`src/rtl/ecrc_sequencer_if.sv`:
```
// ---------------------------------------------------------------------------
// ecrc_sequencer_if
//
// Purpose: bundles every bus signal of the ECRC sequencer into one interface.
// There are three groups of signals:
//   - TLP beat input (ECRC_i_*, ECRC_o_Ready) from the fragmentation buffer.
//   - Drive to and return from the combinational CRC32 engine (CRC_*).
//   - Final ECRC output (ECRC_o_*, ECRC_i_Ready) toward the framer.
//
// Modports:
//   slave  - the sequencer side.
//   master - the environment side: buffer, engine and framer.
//
// Handshake semantics for both valid/ready pairs:
//   - A transfer happens on a rising clk edge where valid and ready are both 1.
//   - Once raised, valid and its payload stay stable until that transfer.
//   - Ready may change freely.
// ---------------------------------------------------------------------------
interface ecrc_sequencer_if #(
    parameter int DATA_WIDTH   = 256,
    parameter int LENGTH_WIDTH = 4,
    parameter int POLY_WIDTH   = 32,
    parameter int CNT_WIDTH    = 11
);
    logic                    ECRC_i_Valid;
    logic                    ECRC_i_SOP;
    logic                    ECRC_i_EOP;
    logic [DATA_WIDTH-1:0]   ECRC_i_Data;
    logic [LENGTH_WIDTH-1:0] ECRC_i_Length;
    logic                    ECRC_o_Ready;
    logic [DATA_WIDTH-1:0]   CRC_o_Message;
    logic [LENGTH_WIDTH-1:0] CRC_o_Length;
    logic                    CRC_o_EN;
    logic [POLY_WIDTH-1:0]   CRC_o_Seed;
    logic                    CRC_o_Seed_Load;
    logic [POLY_WIDTH-1:0]   CRC_i_CRC;
    logic                    ECRC_o_Valid;
    logic [POLY_WIDTH-1:0]   ECRC_o_ECRC;
    logic                    ECRC_i_Ready;
    logic [CNT_WIDTH-1:0]    ECRC_o_DW_Count;
    logic                    ECRC_o_Err;

    modport slave (
        input  ECRC_i_Valid, ECRC_i_SOP, ECRC_i_EOP, ECRC_i_Data, ECRC_i_Length,
        input  CRC_i_CRC, ECRC_i_Ready,
        output ECRC_o_Ready, CRC_o_Message, CRC_o_Length, CRC_o_EN, CRC_o_Seed,
        output CRC_o_Seed_Load, ECRC_o_Valid, ECRC_o_ECRC, ECRC_o_DW_Count, ECRC_o_Err
    );

    modport master (
        output ECRC_i_Valid, ECRC_i_SOP, ECRC_i_EOP, ECRC_i_Data, ECRC_i_Length,
        output CRC_i_CRC, ECRC_i_Ready,
        input  ECRC_o_Ready, CRC_o_Message, CRC_o_Length, CRC_o_EN, CRC_o_Seed,
        input  CRC_o_Seed_Load, ECRC_o_Valid, ECRC_o_ECRC, ECRC_o_DW_Count, ECRC_o_Err
    );
endinterface

```
`src/rtl/ecrc_sequencer.sv`:
```
// ---------------------------------------------------------------------------
// ecrc_sequencer
//
// Purpose: multi-beat controller around a combinational CRC32 engine that
// produces a TLP's ECRC.
//   - Seeds the engine with all-ones on SOP.
//   - Chains the running CRC across the following beats.
//   - Registers the inverted final CRC on the EOP beat.
//   - Holds that result on a valid/ready output until the framer takes it.
//
// Ports:
//   clk          sole clock, rising edge.
//   rst          asynchronous, active-high reset.
//   bus          ecrc_sequencer_if.slave; it carries three groups:
//                  - the beat input (Valid/SOP/EOP/Data/Length, o_Ready);
//                  - the engine drive (Message/Length/EN/Seed/Seed_Load)
//                    and its same-cycle CRC return;
//                  - the ECRC output (Valid/ECRC/DW_Count), its i_Ready,
//                    and the sticky Err flag.
//   o_dbg_state  current FSM state, for debug and checkers.
//
// Optional feature: define ECRC_VARIANT_MASK_EN to force the PCIe variant bits
// of the SOP beat to 1 before the beat reaches the engine. The forced bits are
// DW0 bit 24 (Type[0]) and DW0 bit 14 (EP).
//
// Handshake semantics:
//   - A beat is accepted when ECRC_i_Valid && ECRC_o_Ready.
//   - The ECRC is taken when ECRC_o_Valid && ECRC_i_Ready.
//   - ECRC_o_Ready is low while an ECRC is pending, so TLPs never overlap.
// ---------------------------------------------------------------------------
module ecrc_sequencer #(
    parameter int DATA_WIDTH   = 256,
    parameter int LENGTH_WIDTH = 4,
    parameter int POLY_WIDTH   = 32,
    parameter int CNT_WIDTH    = 11
) (
    input  logic               clk,
    input  logic               rst,
    ecrc_sequencer_if.slave    bus,
    output logic [1:0]         o_dbg_state
);
    localparam int MAX_DW = DATA_WIDTH / 32;

    typedef enum logic [1:0] {
        S_IDLE  = 2'd0,
        S_ACCUM = 2'd1,
        S_OUT   = 2'd2
    } state_t;

    state_t                  r_state;
    state_t                  w_next_state;
    logic [POLY_WIDTH-1:0]   r_run_crc;
    logic [POLY_WIDTH-1:0]   r_ecrc;
    logic                    r_valid;
    logic [CNT_WIDTH-1:0]    r_count;
    logic                    r_err;

    logic                    w_ready;
    logic                    w_accept;
    logic                    w_stray;
    logic                    w_engine_en;
    logic                    w_len_bad;
    logic [CNT_WIDTH:0]      w_sum;
    logic [CNT_WIDTH-1:0]    w_count_add;
    logic [CNT_WIDTH-1:0]    w_count_sop;
    logic [DATA_WIDTH-1:0]   w_msg;

    assign w_ready  = (r_state != S_OUT);
    assign w_accept = bus.ECRC_i_Valid && w_ready;

    // A beat in IDLE without SOP belongs to no TLP. It is consumed so the
    // buffer does not stall, but it never touches the engine or the count.
    assign w_stray     = (r_state == S_IDLE) && !bus.ECRC_i_SOP;
    assign w_engine_en = w_accept && !w_stray;

    assign w_len_bad = (bus.ECRC_i_Length == '0) || (int'(bus.ECRC_i_Length) > MAX_DW);

    // Saturating DW count; the sum keeps one extra bit to detect overflow.
    assign w_sum       = {1'b0, r_count} + {{(CNT_WIDTH + 1 - LENGTH_WIDTH){1'b0}}, bus.ECRC_i_Length};
    assign w_count_add = w_sum[CNT_WIDTH] ? {CNT_WIDTH{1'b1}} : w_sum[CNT_WIDTH-1:0];
    assign w_count_sop = {{(CNT_WIDTH - LENGTH_WIDTH){1'b0}}, bus.ECRC_i_Length};

    always_comb begin
        w_msg = bus.ECRC_i_Data;
`ifdef ECRC_VARIANT_MASK_EN
        // The variant bits are excluded from ECRC coverage by treating them as 1.
        if (bus.ECRC_i_SOP) begin
            w_msg[DATA_WIDTH-8]  = 1'b1;
            w_msg[DATA_WIDTH-18] = 1'b1;
        end
`endif
    end

    assign bus.ECRC_o_Ready    = w_ready;
    assign bus.CRC_o_Message   = w_msg;
    assign bus.CRC_o_Length    = bus.ECRC_i_Length;
    assign bus.CRC_o_EN        = w_engine_en;
    assign bus.CRC_o_Seed_Load = w_accept && bus.ECRC_i_SOP;
    assign bus.CRC_o_Seed      = bus.ECRC_i_SOP ? {POLY_WIDTH{1'b1}} : r_run_crc;
    assign bus.ECRC_o_Valid    = r_valid;
    assign bus.ECRC_o_ECRC     = r_ecrc;
    assign bus.ECRC_o_DW_Count = r_count;
    assign bus.ECRC_o_Err      = r_err;
    assign o_dbg_state         = r_state;

    always_comb begin
        w_next_state = r_state;
        case (r_state)
            S_IDLE: begin
                if (w_accept && bus.ECRC_i_SOP)
                    w_next_state = bus.ECRC_i_EOP ? S_OUT : S_ACCUM;
            end
            S_ACCUM: begin
                // A restarting SOP beat also lands here; only EOP ends the TLP.
                if (w_accept && bus.ECRC_i_EOP)
                    w_next_state = S_OUT;
            end
            S_OUT: begin
                if (bus.ECRC_i_Ready)
                    w_next_state = S_IDLE;
            end
            default: w_next_state = S_IDLE;
        endcase
    end

    always_ff @(posedge clk or posedge rst) begin
        if (rst) begin
            r_state   <= S_IDLE;
            r_run_crc <= {POLY_WIDTH{1'b1}};
            r_ecrc    <= '0;
            r_valid   <= 1'b0;
            r_count   <= '0;
            r_err     <= 1'b0;
        end else begin
            r_state <= w_next_state;

            if (w_engine_en) begin
                r_run_crc <= bus.CRC_i_CRC;
                r_count   <= bus.ECRC_i_SOP ? w_count_sop : w_count_add;
            end

            if (w_engine_en && bus.ECRC_i_EOP) begin
                r_ecrc  <= ~bus.CRC_i_CRC;
                r_valid <= 1'b1;
            end else if (r_state == S_OUT && bus.ECRC_i_Ready) begin
                r_valid <= 1'b0;
            end

            if (w_accept && (w_stray || w_len_bad || (r_state == S_ACCUM && bus.ECRC_i_SOP)))
                r_err <= 1'b1;
        end
    end
endmodule
```
`src/flat_wrapper.sv`:
```
// flat-port wrapper written by rule: the top's interface ports become plain ports
module ecrc_sequencer_flat 
#(
    parameter int DATA_WIDTH   = 256,
    parameter int LENGTH_WIDTH = 4,
    parameter int POLY_WIDTH   = 32,
    parameter int CNT_WIDTH    = 11
)
  (clk, rst, o_dbg_state, bus_ECRC_i_Valid, bus_ECRC_i_SOP, bus_ECRC_i_EOP, bus_ECRC_i_Data, bus_ECRC_i_Length, bus_CRC_i_CRC, bus_ECRC_i_Ready, bus_ECRC_o_Ready, bus_CRC_o_Message, bus_CRC_o_Length, bus_CRC_o_EN, bus_CRC_o_Seed, bus_CRC_o_Seed_Load, bus_ECRC_o_Valid, bus_ECRC_o_ECRC, bus_ECRC_o_DW_Count, bus_ECRC_o_Err);
  ecrc_sequencer_if #(.DATA_WIDTH(DATA_WIDTH), .LENGTH_WIDTH(LENGTH_WIDTH), .POLY_WIDTH(POLY_WIDTH), .CNT_WIDTH(CNT_WIDTH)) bus_i ();
  input  logic clk;
  input  logic rst;
  output logic [1:0] o_dbg_state;
  input wire logic [$bits(bus_i.ECRC_i_Valid)-1:0] bus_ECRC_i_Valid;
  input wire logic [$bits(bus_i.ECRC_i_SOP)-1:0] bus_ECRC_i_SOP;
  input wire logic [$bits(bus_i.ECRC_i_EOP)-1:0] bus_ECRC_i_EOP;
  input wire logic [$bits(bus_i.ECRC_i_Data)-1:0] bus_ECRC_i_Data;
  input wire logic [$bits(bus_i.ECRC_i_Length)-1:0] bus_ECRC_i_Length;
  input wire logic [$bits(bus_i.CRC_i_CRC)-1:0] bus_CRC_i_CRC;
  input wire logic [$bits(bus_i.ECRC_i_Ready)-1:0] bus_ECRC_i_Ready;
  output wire logic [$bits(bus_i.ECRC_o_Ready)-1:0] bus_ECRC_o_Ready;
  output wire logic [$bits(bus_i.CRC_o_Message)-1:0] bus_CRC_o_Message;
  output wire logic [$bits(bus_i.CRC_o_Length)-1:0] bus_CRC_o_Length;
  output wire logic [$bits(bus_i.CRC_o_EN)-1:0] bus_CRC_o_EN;
  output wire logic [$bits(bus_i.CRC_o_Seed)-1:0] bus_CRC_o_Seed;
  output wire logic [$bits(bus_i.CRC_o_Seed_Load)-1:0] bus_CRC_o_Seed_Load;
  output wire logic [$bits(bus_i.ECRC_o_Valid)-1:0] bus_ECRC_o_Valid;
  output wire logic [$bits(bus_i.ECRC_o_ECRC)-1:0] bus_ECRC_o_ECRC;
  output wire logic [$bits(bus_i.ECRC_o_DW_Count)-1:0] bus_ECRC_o_DW_Count;
  output wire logic [$bits(bus_i.ECRC_o_Err)-1:0] bus_ECRC_o_Err;
  assign bus_i.ECRC_i_Valid = bus_ECRC_i_Valid;
  assign bus_i.ECRC_i_SOP = bus_ECRC_i_SOP;
  assign bus_i.ECRC_i_EOP = bus_ECRC_i_EOP;
  assign bus_i.ECRC_i_Data = bus_ECRC_i_Data;
  assign bus_i.ECRC_i_Length = bus_ECRC_i_Length;
  assign bus_i.CRC_i_CRC = bus_CRC_i_CRC;
  assign bus_i.ECRC_i_Ready = bus_ECRC_i_Ready;
  assign bus_ECRC_o_Ready = bus_i.ECRC_o_Ready;
  assign bus_CRC_o_Message = bus_i.CRC_o_Message;
  assign bus_CRC_o_Length = bus_i.CRC_o_Length;
  assign bus_CRC_o_EN = bus_i.CRC_o_EN;
  assign bus_CRC_o_Seed = bus_i.CRC_o_Seed;
  assign bus_CRC_o_Seed_Load = bus_i.CRC_o_Seed_Load;
  assign bus_ECRC_o_Valid = bus_i.ECRC_o_Valid;
  assign bus_ECRC_o_ECRC = bus_i.ECRC_o_ECRC;
  assign bus_ECRC_o_DW_Count = bus_i.ECRC_o_DW_Count;
  assign bus_ECRC_o_Err = bus_i.ECRC_o_Err;
  ecrc_sequencer #(.DATA_WIDTH(DATA_WIDTH), .LENGTH_WIDTH(LENGTH_WIDTH), .POLY_WIDTH(POLY_WIDTH), .CNT_WIDTH(CNT_WIDTH)) u_core (.clk(clk), .rst(rst), .bus(bus_i), .o_dbg_state(o_dbg_state));
endmodule
```
`config.mk`:
```
export PLATFORM = ihp-sg13g2
export DESIGN_NAME = ecrc_sequencer_flat
export DESIGN_NICKNAME = d
export VERILOG_FILES = /design/src/rtl/ecrc_sequencer_if.sv /design/src/rtl/ecrc_sequencer.sv /design/src/flat_wrapper.sv
export SDC_FILE = /design/constraint.sdc
export NUM_CORES = 1
export LEC_CHECK = 0
export BUFFER_PORTS_ARGS = -buffer_cell sg13g2_buf_2
export CAP_MARGIN = 20
export CORE_AREA = 18 18 201 204
export DETAILED_ROUTE_END_ITERATION = 7
export DIE_AREA = 0 0 219 222
export SKIP_CTS_REPAIR_TIMING = 1
export SYNTH_ARGS = -nofsm -noshare
export SYNTH_HDL_FRONTEND = slang
export SYNTH_SLANG_ARGS = --single-unit
export TNS_END_PERCENT = 1
```
`constraint.sdc`:
```
create_clock -name clk -period 4.2 [get_ports clk]
set_input_delay 0.21 -clock clk [delete_from_list [all_inputs] [get_ports clk]]
set_output_delay 0.21 -clock clk [all_outputs]
set_load 0.02 [all_outputs]
```
==> results of run 1 <==
==> registers in the layout (all words and copies together), names as in the netlist <==
| signal | flops |
|---|---|
| u_core.o_dbg_state | 2 |
| u_core.r_run_crc | 32 |
| u_core.bus.ECRC_o_Valid | 1 |
| u_core.bus.ECRC_o_ECRC | 32 |
| u_core.bus.ECRC_o_DW_Count | 11 |
| u_core.bus.ECRC_o_Err | 1 |
==> final cells by class <==
cell class	count	area [um2]
Timing Repair Buffer	167	1440
Inverter	16	87.1
Clock inverter	1	5.44
Clock buffer	17	749
Sequential cell	79	3870
Fill cell	2302	24700
Multi-Input combinational cell	256	2210
==> cell usage in the layout, fill, tap and decap left out, types with 2 or more instances in the layout <==
cell type / n
nor2_1: 11
a22oi_1: 5
a21oi_1: 12
o21ai_1: 72
nand3_1: 4
inv_1: 17
nand4_1: 4
buf_2: 127
nand2_1: 111
nor2b_1: 2
and4_1: 4
and2_1: 4
nand2_2: 2
buf_16: 16
buf_1: 40
nor3_1: 7
mux2_1: 2
xnor2_1: 3
dfrbpq_1: 79
a221oi_1: 3
nand2b_1: 4
a21o_1: 3
==> metal layers <==
metal   global-route usage (%)  up-vias  part of all wire, %
Metal4                    1.02       14                  4.0
Metal2                    12.5     1662                   48
Metal5                   0.343        -                  1.5
Metal1                       -     1629                    -
Metal3                    9.84      145                   47
==> critical path, cell delays in order, from the launching register on <==
cell	delay [ns]
dfrbpq_1	0.21
nand2b_1	0.09
a21o_1	0.12
inv_1	0.08
nand2_2	0.09
buf_1	0.16
buf_1	0.16
buf_1	0.17
buf_1	0.18
nand2_1	0.08
o21ai_1	0.05
==> cells by family after synthesis <==
logic type	synth area share, %
AND/OR/NAND/NOR	14.7
buffers and inverters	26.5
multiplexers	0.438
XOR/XNOR	0.526
flip-flops	46.7
AO/OA/AOI/OAI	11.0
==> how the worst max path moves through the flow <==
stage / slack (ns) / to / depth (start not counted) / startpoint
2_1_floorplan: 2.41 / u_core.bus.ECRC_o_DW_Count[0]$_DFFE_PP0P_ / 1 / rst
3_3_place_gp: 2.61 / u_core.bus.ECRC_o_ECRC[31]$_DFFE_PP0P_ / 6 / rst
3_5_place_dp: 2.57 / u_core.bus.ECRC_o_ECRC[5]$_DFFE_PP0P_ / 6 / rst
4_1_cts: 2.66 / u_core.bus.ECRC_o_ECRC[26]$_DFFE_PP0P_ / 10 / u_core.o_dbg_state[1]$_DFFE_PP0P_
5_1_grt: 2.52 / u_core.bus.ECRC_o_ECRC[26]$_DFFE_PP0P_ / 10 / u_core.o_dbg_state[1]$_DFFE_PP0P_
6_report: 2.66 / u_core.bus.ECRC_o_ECRC[26]$_DFFE_PP0P_ / 10 / u_core.o_dbg_state[1]$_DFFE_PP0P_
==> per-stage QoR <==
stage	setup slack [ns]	hold WS, ns	cell area [um2]	util [%]	power (uW)
final	2.66	0.0619	8370	25.3	2510
after global routing	2.52	0.0278	8370	25.3	2610
after CTS	2.66	0.0279	8370	25.3	2540
after detailed placement	2.57	0.277	7610	23.0	1700
after global placement	2.61	0.270	7610	23.0	1690
after floorplan	2.41	0.263	8280	-	1640
==> power groups by stage <==
stage                     Clock, uW  Combinational, uW  Sequential, uW
after floorplan                   0                299            1340
after global placement            0                395            1300
after detailed placement          0                405            1300
after CTS                       842                405            1290
after global routing            871                434            1300
final                           823                394            1290
==> cells in the mapped netlist <==
cell / instances
and2_1: 4
nand2_2: 2
a21oi_2: 1
buf_1: 271
a21o_1: 3
a21oi_1: 12
nand4_1: 4
or2_1: 1
inv_1: 16
nand3_1: 4
nor3_1: 7
nor2b_1: 2
buf_4: 6
xnor2_1: 3
nand2_1: 111
nor2_1: 11
mux2_1: 2
and3_1: 1
buf_8: 2
buf_2: 1
a22oi_1: 5
nand2b_1: 4
o21ai_1: 72
dfrbpq_1: 79
a221oi_1: 3
and4_1: 4
==> flow_metrics.py, run 1 <==
metrics = {
    "flow_run": {
        "maxCapViolations": 0,
    },
    "critical_path": {
        "start_kind": "flip-flop",
        "arrival_ns": 1.70,
        "r2r_start": "u_core.o_dbg_state[1]$_DFFE_PP0P_",
        "rr_worst_depth": 10,
        "worstPathRequired_ns": 4.36,
        "endpoint_kind": "flip-flop",
        "rrSetupSlack_ns": 2.66,
        "critPathMaxFanout": 8,
        "critPathKind": "reg -> reg",
        "timing.rr.end": "u_core.bus.ECRC_o_ECRC[26]$_DFFE_PP0P_",
    },
    "global_routing": {
        "antenna_found_initial": 0,
        "grt_max_degree": 17,
        "overflow": 0,
        "grt_util_all_layers_pct": 5.84,
        "grt_pass1_wl_um": 30000,
        "grt_pass1_vias": 3640,
    },
    "final_layout": {
        "stdcell_count": 536,
        "nNetsFinal": 835,
        "diodes": 0,
        "drive_gt1_share_pct": 27.4,
        "syn_to_final_growth_pct": 1.05,
    },
    "floorplanning": {
        "die_h_um": 222,
        "rows": 48,
        "taps": 0,
        "initial_utilization_pct": 25.0,
        "die_area_um2": 48600,
        "ios": 640,
        "die_x_um": 219,
        "core_area_um2": 33100,
    },
    "drt": {
        "drc": 0,
        "metal4_length_um": 884,
        "wl_metal3_um": 10400,
        "routed_via_density": 6.44,
        "ant_nets": 0,
        "vias": 3450,
        "drtPass1Iterations": 4,
        "drt-wirelength-per-cell_um": 41.5,
        "drt-total-wl_um": 22200,
        "drt-metal2-wl_um": 10600,
        "drt_iter0_drc": 116,
    },
    "clock_network": {
        "cts_buffers": 17,
        "h-tree-depth": 4,
        "clkTransAtPathRegs_ns": 0.03,
        "clockBufferDepth": 2,
        "clock-sinks": 79,
        "cts_tree": "done",
        "cts-root-buf": "buf_8",
        "clk_latency_ns": 0.30,
    },
    "timing": {
        "finClkSkew_ns": 0.00443,
        "fanout_violations": 1,
        "min_period_ns": 1.54,
        "slew_violations": 0,
        "rsz0062_at_grt": "false",
        "worst_slew_pin_slew_ns": 0.235,
        "min_period_over_period_pct": 36.6,
        "hold_viol": 0,
        "timing.slew.headroom_pct": 90.6,
        "max_freq_mhz": 651,
        "finalSetupViolCount": 0,
        "timing.setup.tns_ns": 0,
    },
    "yosys": {
        "synthesis.area_per_instance_um2": 13.1,
        "syn_nets": 929,
        "ys_ff_latch": 79,
        "synthesis.area_um2": 8280,
        "synth_top_area_cell": "dfrbpq_1",
        "yosysTopAreaCellShare_pct": 46.7,
        "synthTopCellsByArea": "dfrbpq_1, buf_1, nand2_1, o21ai_1, a21oi_1",
        "yosysWarningCount": 1,
        "yosysSeqAreaShare_pct": 46.7,
        "syn_inst": 631,
        "synth_cell_types": 26,
    },
    "run_status": {
        "violations": "fanout limit",
        "status": "finished with violations",
    },
    "placement": {
        "place_inst": 518,
        "gp_congestion": 0.566,
        "dp_hpwl_um": 18500,
        "port_buffers": 127,
    },
    "power_and_ir_drop": {
        "power.net_switching_uw": 561,
        "vdd_drop_max_mv": 2.81,
        "clock_power_share_pct": 32.8,
        "pwr-share-seq_pct": 51.5,
        "internal_power_uw": 1940,
        "pwr-share-comb_pct": 15.7,
        "p_leak_uw": 1.59,
        "switching_share_pct": 22.4,
        "powerDensity_nw_per_um2": 299,
    },
    "worst_hold_path": {
        "hp-start": "bus_CRC_i_CRC[9]",
        "hold_path_depth": 2,
        "min_to": "u_core.r_run_crc[9]$_DFFE_PP1P_",
        "hold_class": "in -> reg",
    },
}
(Power assumes the default switching activity.)
==> inputs of run 2 (changes only) <==
==> constraint.sdc (replaced) <==
create_clock -name clk -period 1.3 [get_ports clk]
set_input_delay 0.065 -clock clk [delete_from_list [all_inputs] [get_ports clk]]
set_output_delay 0.065 -clock clk [all_outputs]
set_load 0.02 [all_outputs]
==> run 2 against run 1 <==
  * The flow still finishes with violations (fanout limit)
  * Combinational power rose to 3.6 times the previous value
  * Hold slack worse by 0.043 ns
  * Die area unchanged
  * Via count grew 7.2%
  * Final cell count rose by 9.0%
  * Clock power grew to 3.3 times the previous value
  * Worst setup slack got worse by 2.6 ns
  * Design area up 9.4%
  * Sequential power grew to 3.2 times the previous value
  * Clock skew decreased by 0.0015 ns
==> flow_metrics.py, run 2 (same netlist as run 1, synthesis figures left out) <==
metrics = {
    "clock_network": {
        "h-tree-depth": 4,
        "cts-root-buf": "buf_8",
        "clockBufferDepth": 2,
        "clock-sinks": 79,
        "cts_tree": "done",
        "clk_latency_ns": 0.30,
        "clkTransAtPathRegs_ns": 0.03,
        "cts_buffers": 17,
    },
    "floorplanning": {
        "die_h_um": 222,
        "die_area_um2": 48600,
        "core_area_um2": 33100,
        "taps": 0,
        "rows": 48,
        "die_x_um": 219,
        "ios": 640,
        "initial_utilization_pct": 25.0,
    },
    "critical_path": {
        "worst-path-buf-inv": 1,
        "rr_worst_depth": 7,
        "worstPathRequired_ns": 1.47,
        "critPathKind": "reg -> reg",
        "slowest_delay_ns": 0.21,
        "rrSetupSlack_ns": 0.04,
        "timing.rr.end": "u_core.bus.ECRC_o_DW_Count[10]$_DFFE_PP0P_",
        "arrival_ns": 1.44,
        "critPathMaxFanout": 8,
        "endpoint_kind": "flip-flop",
        "crit_chain": "a22oi_1 -> o21ai_1 -> nand3_1 -> a21oi_2 -> buf_8 -> nand4_1 -> a21oi_1",
        "cp_slowest_cell": "dfrbpq_1",
        "crit_family": "compound AO/OA/AOI/OAI gates",
        "r2r_start": "u_core.bus.ECRC_o_DW_Count[0]$_DFFE_PP0P_",
        "start_kind": "flip-flop",
    },
    "worst_hold_path": {
        "hold_path_depth": 3,
        "hp-start": "bus_ECRC_i_SOP",
        "hold_class": "in -> reg",
        "min_to": "u_core.o_dbg_state[0]$_DFFE_PP0P_",
    },
    "timing": {
        "min_period_ns": 1.26,
        "finalSetupViolCount": 0,
        "finClkSkew_ns": 0.00293,
        "slew_violations": 0,
        "fanout_violations": 1,
        "rsz0062_at_grt": "true",
        "hold_viol": 0,
        "worst_slew_pin_slew_ns": 0.253,
        "timing.slew.headroom_pct": 89.9,
        "max_freq_mhz": 791,
        "timing.setup.tns_ns": 0,
        "setup_ws_ns": 0.0363,
        "min_period_over_period_pct": 97.2,
    },
    "placement": {
        "port_buffers": 127,
        "place_ws_ns": 0.0936,
        "gp_congestion": 0.562,
        "dp_hpwl_um": 17800,
    },
    "drt": {
        "routed_via_density": 6.34,
        "drt-wirelength-per-cell_um": 38.4,
        "vias": 3700,
        "ant_nets": 0,
        "drtPass1Iterations": 4,
        "drc": 0,
        "drt-total-wl_um": 22400,
        "drt_iter0_drc": 176,
    },
    "global_routing": {
        "overflow": 0,
        "antenna_found_initial": 0,
        "grt_util_all_layers_pct": 5.75,
        "grt_max_degree": 17,
        "grt_pass1_wl_um": 29700,
        "grt_pass1_vias": 3712,
    },
    "power_and_ir_drop": {
        "power.net_switching_uw": 1870,
        "powerDensity_nw_per_um2": 900,
        "pwr-share-comb_pct": 17.0,
        "p_leak_uw": 1.55,
        "switching_share_pct": 22.6,
        "internal_power_uw": 6370,
        "totalPowerFinal_uw": 8240,
        "vdd_drop_max_mv": 9.98,
        "clock_power_share_pct": 32.6,
        "pwr-share-seq_pct": 50.4,
    },
    "final_layout": {
        "final_cell_mix": "buf_2, nand2_1, dfrbpq_1",
        "drive_gt1_share_pct": 28.8,
        "final_common_cell": "buf_2",
        "diodes": 0,
        "syn_to_final_growth_pct": 10.5,
        "fillerInstances": 2259,
        "nNetsFinal": 883,
    },
    "run_status": {
        "violations": "fanout limit",
        "status": "finished with violations",
    },
    "flow_run": {
        "maxCapViolations": 0,
    },
}
-- run 2: changes by cell type in the layout (fill, tap and decap cells not counted) --
cell	previous run	this run
buf_2	127	137
buf_1	40	32
dlygate4sd3_1	0	36
buf_4	0	8
inv_2	0	1
inv_1	17	16
buf_8	1	3
-- run 2: worst max-delay path by stage --
stage,from,to,slack [ns],cells past startpoint
after floorplan,u_core.bus.ECRC_o_DW_Count[1]$_DFFE_PP0P_,u_core.bus.ECRC_o_DW_Count[10]$_DFFE_PP0P_,0.1,7
after global placement,u_core.bus.ECRC_o_DW_Count[5]$_DFFE_PP0P_,u_core.bus.ECRC_o_DW_Count[1]$_DFFE_PP0P_,0.13,6
after detailed placement,u_core.bus.ECRC_o_DW_Count[0]$_DFFE_PP0P_,u_core.bus.ECRC_o_DW_Count[10]$_DFFE_PP0P_,0.09,7
after CTS,u_core.o_dbg_state[1]$_DFFE_PP0P_,bus_CRC_o_EN,0.01,6
after global routing,u_core.bus.ECRC_o_DW_Count[0]$_DFFE_PP0P_,u_core.bus.ECRC_o_DW_Count[10]$_DFFE_PP0P_,-0.03,7
final,u_core.bus.ECRC_o_DW_Count[0]$_DFFE_PP0P_,u_core.bus.ECRC_o_DW_Count[10]$_DFFE_PP0P_,0.04,7
-- run 2: routing by layer --
layer,GRT usage [%],wire length (um)
Metal2,12.4,11000
Metal3,9.92,10500
Metal4,0.864,725
Metal5,0.193,166
-- run 2: final cells by class --
cell class / instances / area, um2 / area share [%]
clock buffers: 17 / 749 / 8.19
clock inverters: 1 / 5.44 / 0.0595
inverters: 16 / 88.9 / 0.971
multi-input cells: 256 / 2210 / 24.2
flip-flops and latches: 79 / 3870 / 42.3
repair buffers: 215 / 2230 / 24.3
-- run 2: metrics by stage --
step,instances,area [um2],utilization [%],hold WS [ns]
after floorplan,631,8280,-,0.146
after global placement,530,7810,23.6,0.130
after detailed placement,530,7810,23.6,0.130
after CTS,548,8560,25.9,-0.117
after global routing,584,9150,27.7,0.00340
final,584,9150,27.7,0.0194
-- run 2: power by group through the flow --
| stage | Sequential [uW] | Clock, uW | Combinational (uW) |
|---|---|---|---|
| 2_1_floorplan | 4320 | 0 | 965 |
| 3_3_place_gp | 4170 | 0 | 1320 |
| 3_5_place_dp | 4180 | 0 | 1350 |
| 4_1_cts | 4150 | 2740 | 1350 |
| 5_1_grt | 4190 | 2830 | 1540 |
| 6_report | 4150 | 2690 | 1400 |
-- run 2: worst reg2reg max path, delay by kind of cell (launching register included) --
family / cells / stage delay [ns]
AOI/OAI and AO/OA: 4 / 0.53
buffers and inverters: 1 / 0.12
DFF: 1 / 0.21
and+or+nand+nor: 2 / 0.27
==> inputs of run 3 (changes only) <==
--- a/config.mk
+++ b/config.mk
@@ -5,11 +5,12 @@
 export SDC_FILE = /design/constraint.sdc
 export NUM_CORES = 1
 export LEC_CHECK = 0
+export ABC_AREA = 1
 export BUFFER_PORTS_ARGS = -buffer_cell sg13g2_buf_2
 export CAP_MARGIN = 20
-export CORE_AREA = 18 18 201 204
+export CORE_AREA = 18 18 199 202
 export DETAILED_ROUTE_END_ITERATION = 7
-export DIE_AREA = 0 0 219 222
+export DIE_AREA = 0 0 217 220
 export SKIP_CTS_REPAIR_TIMING = 1
 export SYNTH_ARGS = -nofsm -noshare
 export SYNTH_HDL_FRONTEND = slang
==> run 3 against run 2 <==
  * Utilization increased by 0.82 points
  * Sequential power increased by 26%
  * Highest routed layer is now Metal4
  * Register-to-register slack got worse by 0.11 ns
  * The flow finishes with violations (fanout limit, setup timing)
==> flow_metrics.py, run 3 <==
metrics = {
    "floorplanning": {
        "die_h_um": 220,
        "taps": 0,
        "core_area_um2": 32700,
        "ios": 640,
        "rows": 48,
        "initial_utilization_pct": 24.9,
        "die_x_um": 217,
        "die_area_um2": 47700,
    },
    "timing": {
        "finalSetupViolCount": 4,
        "max_freq_mhz": 727,
        "hold_viol": 0,
        "finClkSkew_ns": 0.00242,
        "worst_slew_pin_slew_ns": 0.247,
        "slew_violations": 0,
        "min_period_ns": 1.38,
        "rsz0062_at_grt": "true",
        "setup_ws_ns": -0.0758,
        "holdWs_ns": 0.0621,
        "min_period_over_period_pct": 106,
        "timing.slew.headroom_pct": 90.2,
        "fanout_violations": 1,
    },
    "placement": {
        "dp_hpwl_um": 16500,
        "place_ws_ns": -0.00409,
        "placed_area_um2": 7770,
        "gp_congestion": 0.575,
        "port_buffers": 127,
    },
    "final_layout": {
        "final_common_cell": "buf_2",
        "diodes": 0,
        "nNetsFinal": 914,
        "final_cell_area_um2": 9330,
        "drive_gt1_share_pct": 29.4,
        "final_cell_mix": "buf_2, nand2_1, dfrbpq_1",
        "syn_to_final_growth_pct": 14.2,
        "postLayoutCoreUtil_pct": 28.5,
    },
    "yosys": {
        "synthTopCellsByArea": "dfrbpq_1, buf_1, nand2_1, o21ai_1, inv_1",
        "synthesis.area_per_instance_um2": 12.9,
        "yosysWarningCount": 1,
        "synth_top_area_cell": "dfrbpq_1",
        "synth_common_cells": "buf_1, nand2_1, dfrbpq_1",
        "ys_ff_latch": 79,
        "synthesis.area_um2": 8160,
        "yosysTopAreaCellShare_pct": 47.4,
        "synthFlopType": "dfrbpq_1",
        "yosysMostFrequentCell": "buf_1",
        "syn_nets": 930,
        "syn_inst": 632,
        "synth_cell_types": 23,
        "yosysSeqAreaShare_pct": 47.4,
    },
    "global_routing": {
        "grt_util_all_layers_pct": 5.60,
        "grt_pass1_wl_um": 28700,
        "overflow": 0,
        "antenna_found_initial": 0,
        "grt_pass1_vias": 3651,
        "grt_max_degree": 17,
    },
    "critical_path": {
        "arrival_ns": 1.55,
        "rrSetupSlack_ns": -0.08,
        "worstPathRequired_ns": 1.48,
        "start_kind": "flip-flop",
        "critPathMaxFanout": 4,
        "endpoint_kind": "flip-flop",
        "critPathKind": "reg -> reg",
    },
    "drt": {
        "drt-wirelength-per-cell_um": 34.9,
        "drtPass1Iterations": 4,
        "drt-total-wl_um": 21500,
        "ant_nets": 0,
        "drc": 0,
        "drt_iter0_drc": 146,
        "vias": 3663,
        "routed_via_density": 5.96,
    },
    "clock_network": {
        "clk_latency_ns": 0.29,
        "clockBufferDepth": 2,
        "cts_buffers": 17,
        "cts-root-buf": "buf_8",
        "h-tree-depth": 4,
        "cts_tree": "done",
        "clkTransAtPathRegs_ns": 0.03,
        "clock-sinks": 79,
    },
    "run_status": {
        "violations": "fanout limit, setup timing",
        "status": "finished with violations",
    },
    "worst_hold_path": {
        "hold_class": "in -> reg",
    },
    "power_and_ir_drop": {
        "totalPowerFinal_uw": 10800,
        "powerDensity_nw_per_um2": 1150,
        "p_leak_uw": 1.53,
        "vdd_drop_max_mv": 7.34,
    },
    "flow_run": {
        "maxCapViolations": 0,
    },
}
[run 3: cell count changes after synthesis, moves of 3 or more]
cell      before  now
a221oi_1       3    0
nand2_2        2    5
nor2_1        11    5
buf_4          6    1
xor2_1         0    3
a21oi_1       12    8
nand2_1      111  133
nand3_1        4    7
nor3_1         7    2
buf_1        271  276
and2_1         4    0
and4_1         4    0
[run 3: worst max-delay path: stages, from the launching register on]
cell and delay, ns:
dfrbpq_2 0.19, nor2_2 0.06, o21ai_1 0.10, buf_1 0.09
buf_1 0.06, buf_1 0.07, buf_1 0.07, buf_1 0.06
buf_1 0.06, buf_1 0.07, buf_1 0.08, or2_1 0.11
a21oi_1 0.09, nand2_1 0.07, nand2_1 0.04, nand2_1 0.04
[run 3: cell type report]
class                           count  area (um2)
Clock inverter                      1        5.44
Timing Repair Buffer              244        2420
Fill cell                        2184       23400
Multi-Input combinational cell    257        2180
Clock buffer                       17         749
Inverter                           17        94.3
Sequential cell                    79        3880
[run 3: final timing paths]
kind	from	end	cells after the start
max in group asynchronous	rst	u_core.bus.ECRC_o_ECRC[2]$_DFFE_PP0P_	4
min in group asynchronous	rst	u_core.r_run_crc[6]$_DFFE_PP1P_	3
max	u_core.bus.ECRC_o_DW_Count[1]$_DFFE_PP0P_	u_core.bus.ECRC_o_DW_Count[2]$_DFFE_PP0P_	15
min reg2reg	u_core.bus.ECRC_o_ECRC[7]$_DFFE_PP0P_	u_core.bus.ECRC_o_ECRC[7]$_DFFE_PP0P_	2
max reg2reg	u_core.bus.ECRC_o_DW_Count[1]$_DFFE_PP0P_	u_core.bus.ECRC_o_DW_Count[2]$_DFFE_PP0P_	15
min	bus_ECRC_i_Valid	u_core.o_dbg_state[0]$_DFFE_PP0P_	4
[run 3: cells by family (layout without fill, tap and decap cells)]
group                     after synthesis  in the layout  share of synthesized area [%]
and+or+nand+nor                       165            165                           15.7
DFF                                    79             79                           47.4
xor gates and xnor gates                6              6                           1.07
AOI/OAI and AO/OA                      86             86                           9.78
buffers and inverters                 296            279                           26.1
[run 3: routing by layer]
metal   routed length (um)  vias up  track usage (%)
Metal3               10100      139             9.89
Metal2               10600     1761             12.0
Metal1                   -     1763                -
Metal4                 752        0            0.840
Metal5                   0        -                0
[run 3: power breakdown]
| group | internal, uW | total (uW) | switching, uW |
|---|---|---|---|
| clock network | 1840 | 2680 | 836 |
| logic | 1220 | 2870 | 1650 |
| registers | 4820 | 5210 | 396 |
[run 3: per-stage QoR]
stage,instances,TNS [ns]
6_report,615,-0.108
5_1_grt,615,-1.31
4_1_cts,551,-0.111
3_5_place_dp,533,-0.00571
3_3_place_gp,533,0
2_1_floorplan,632,-0.0334
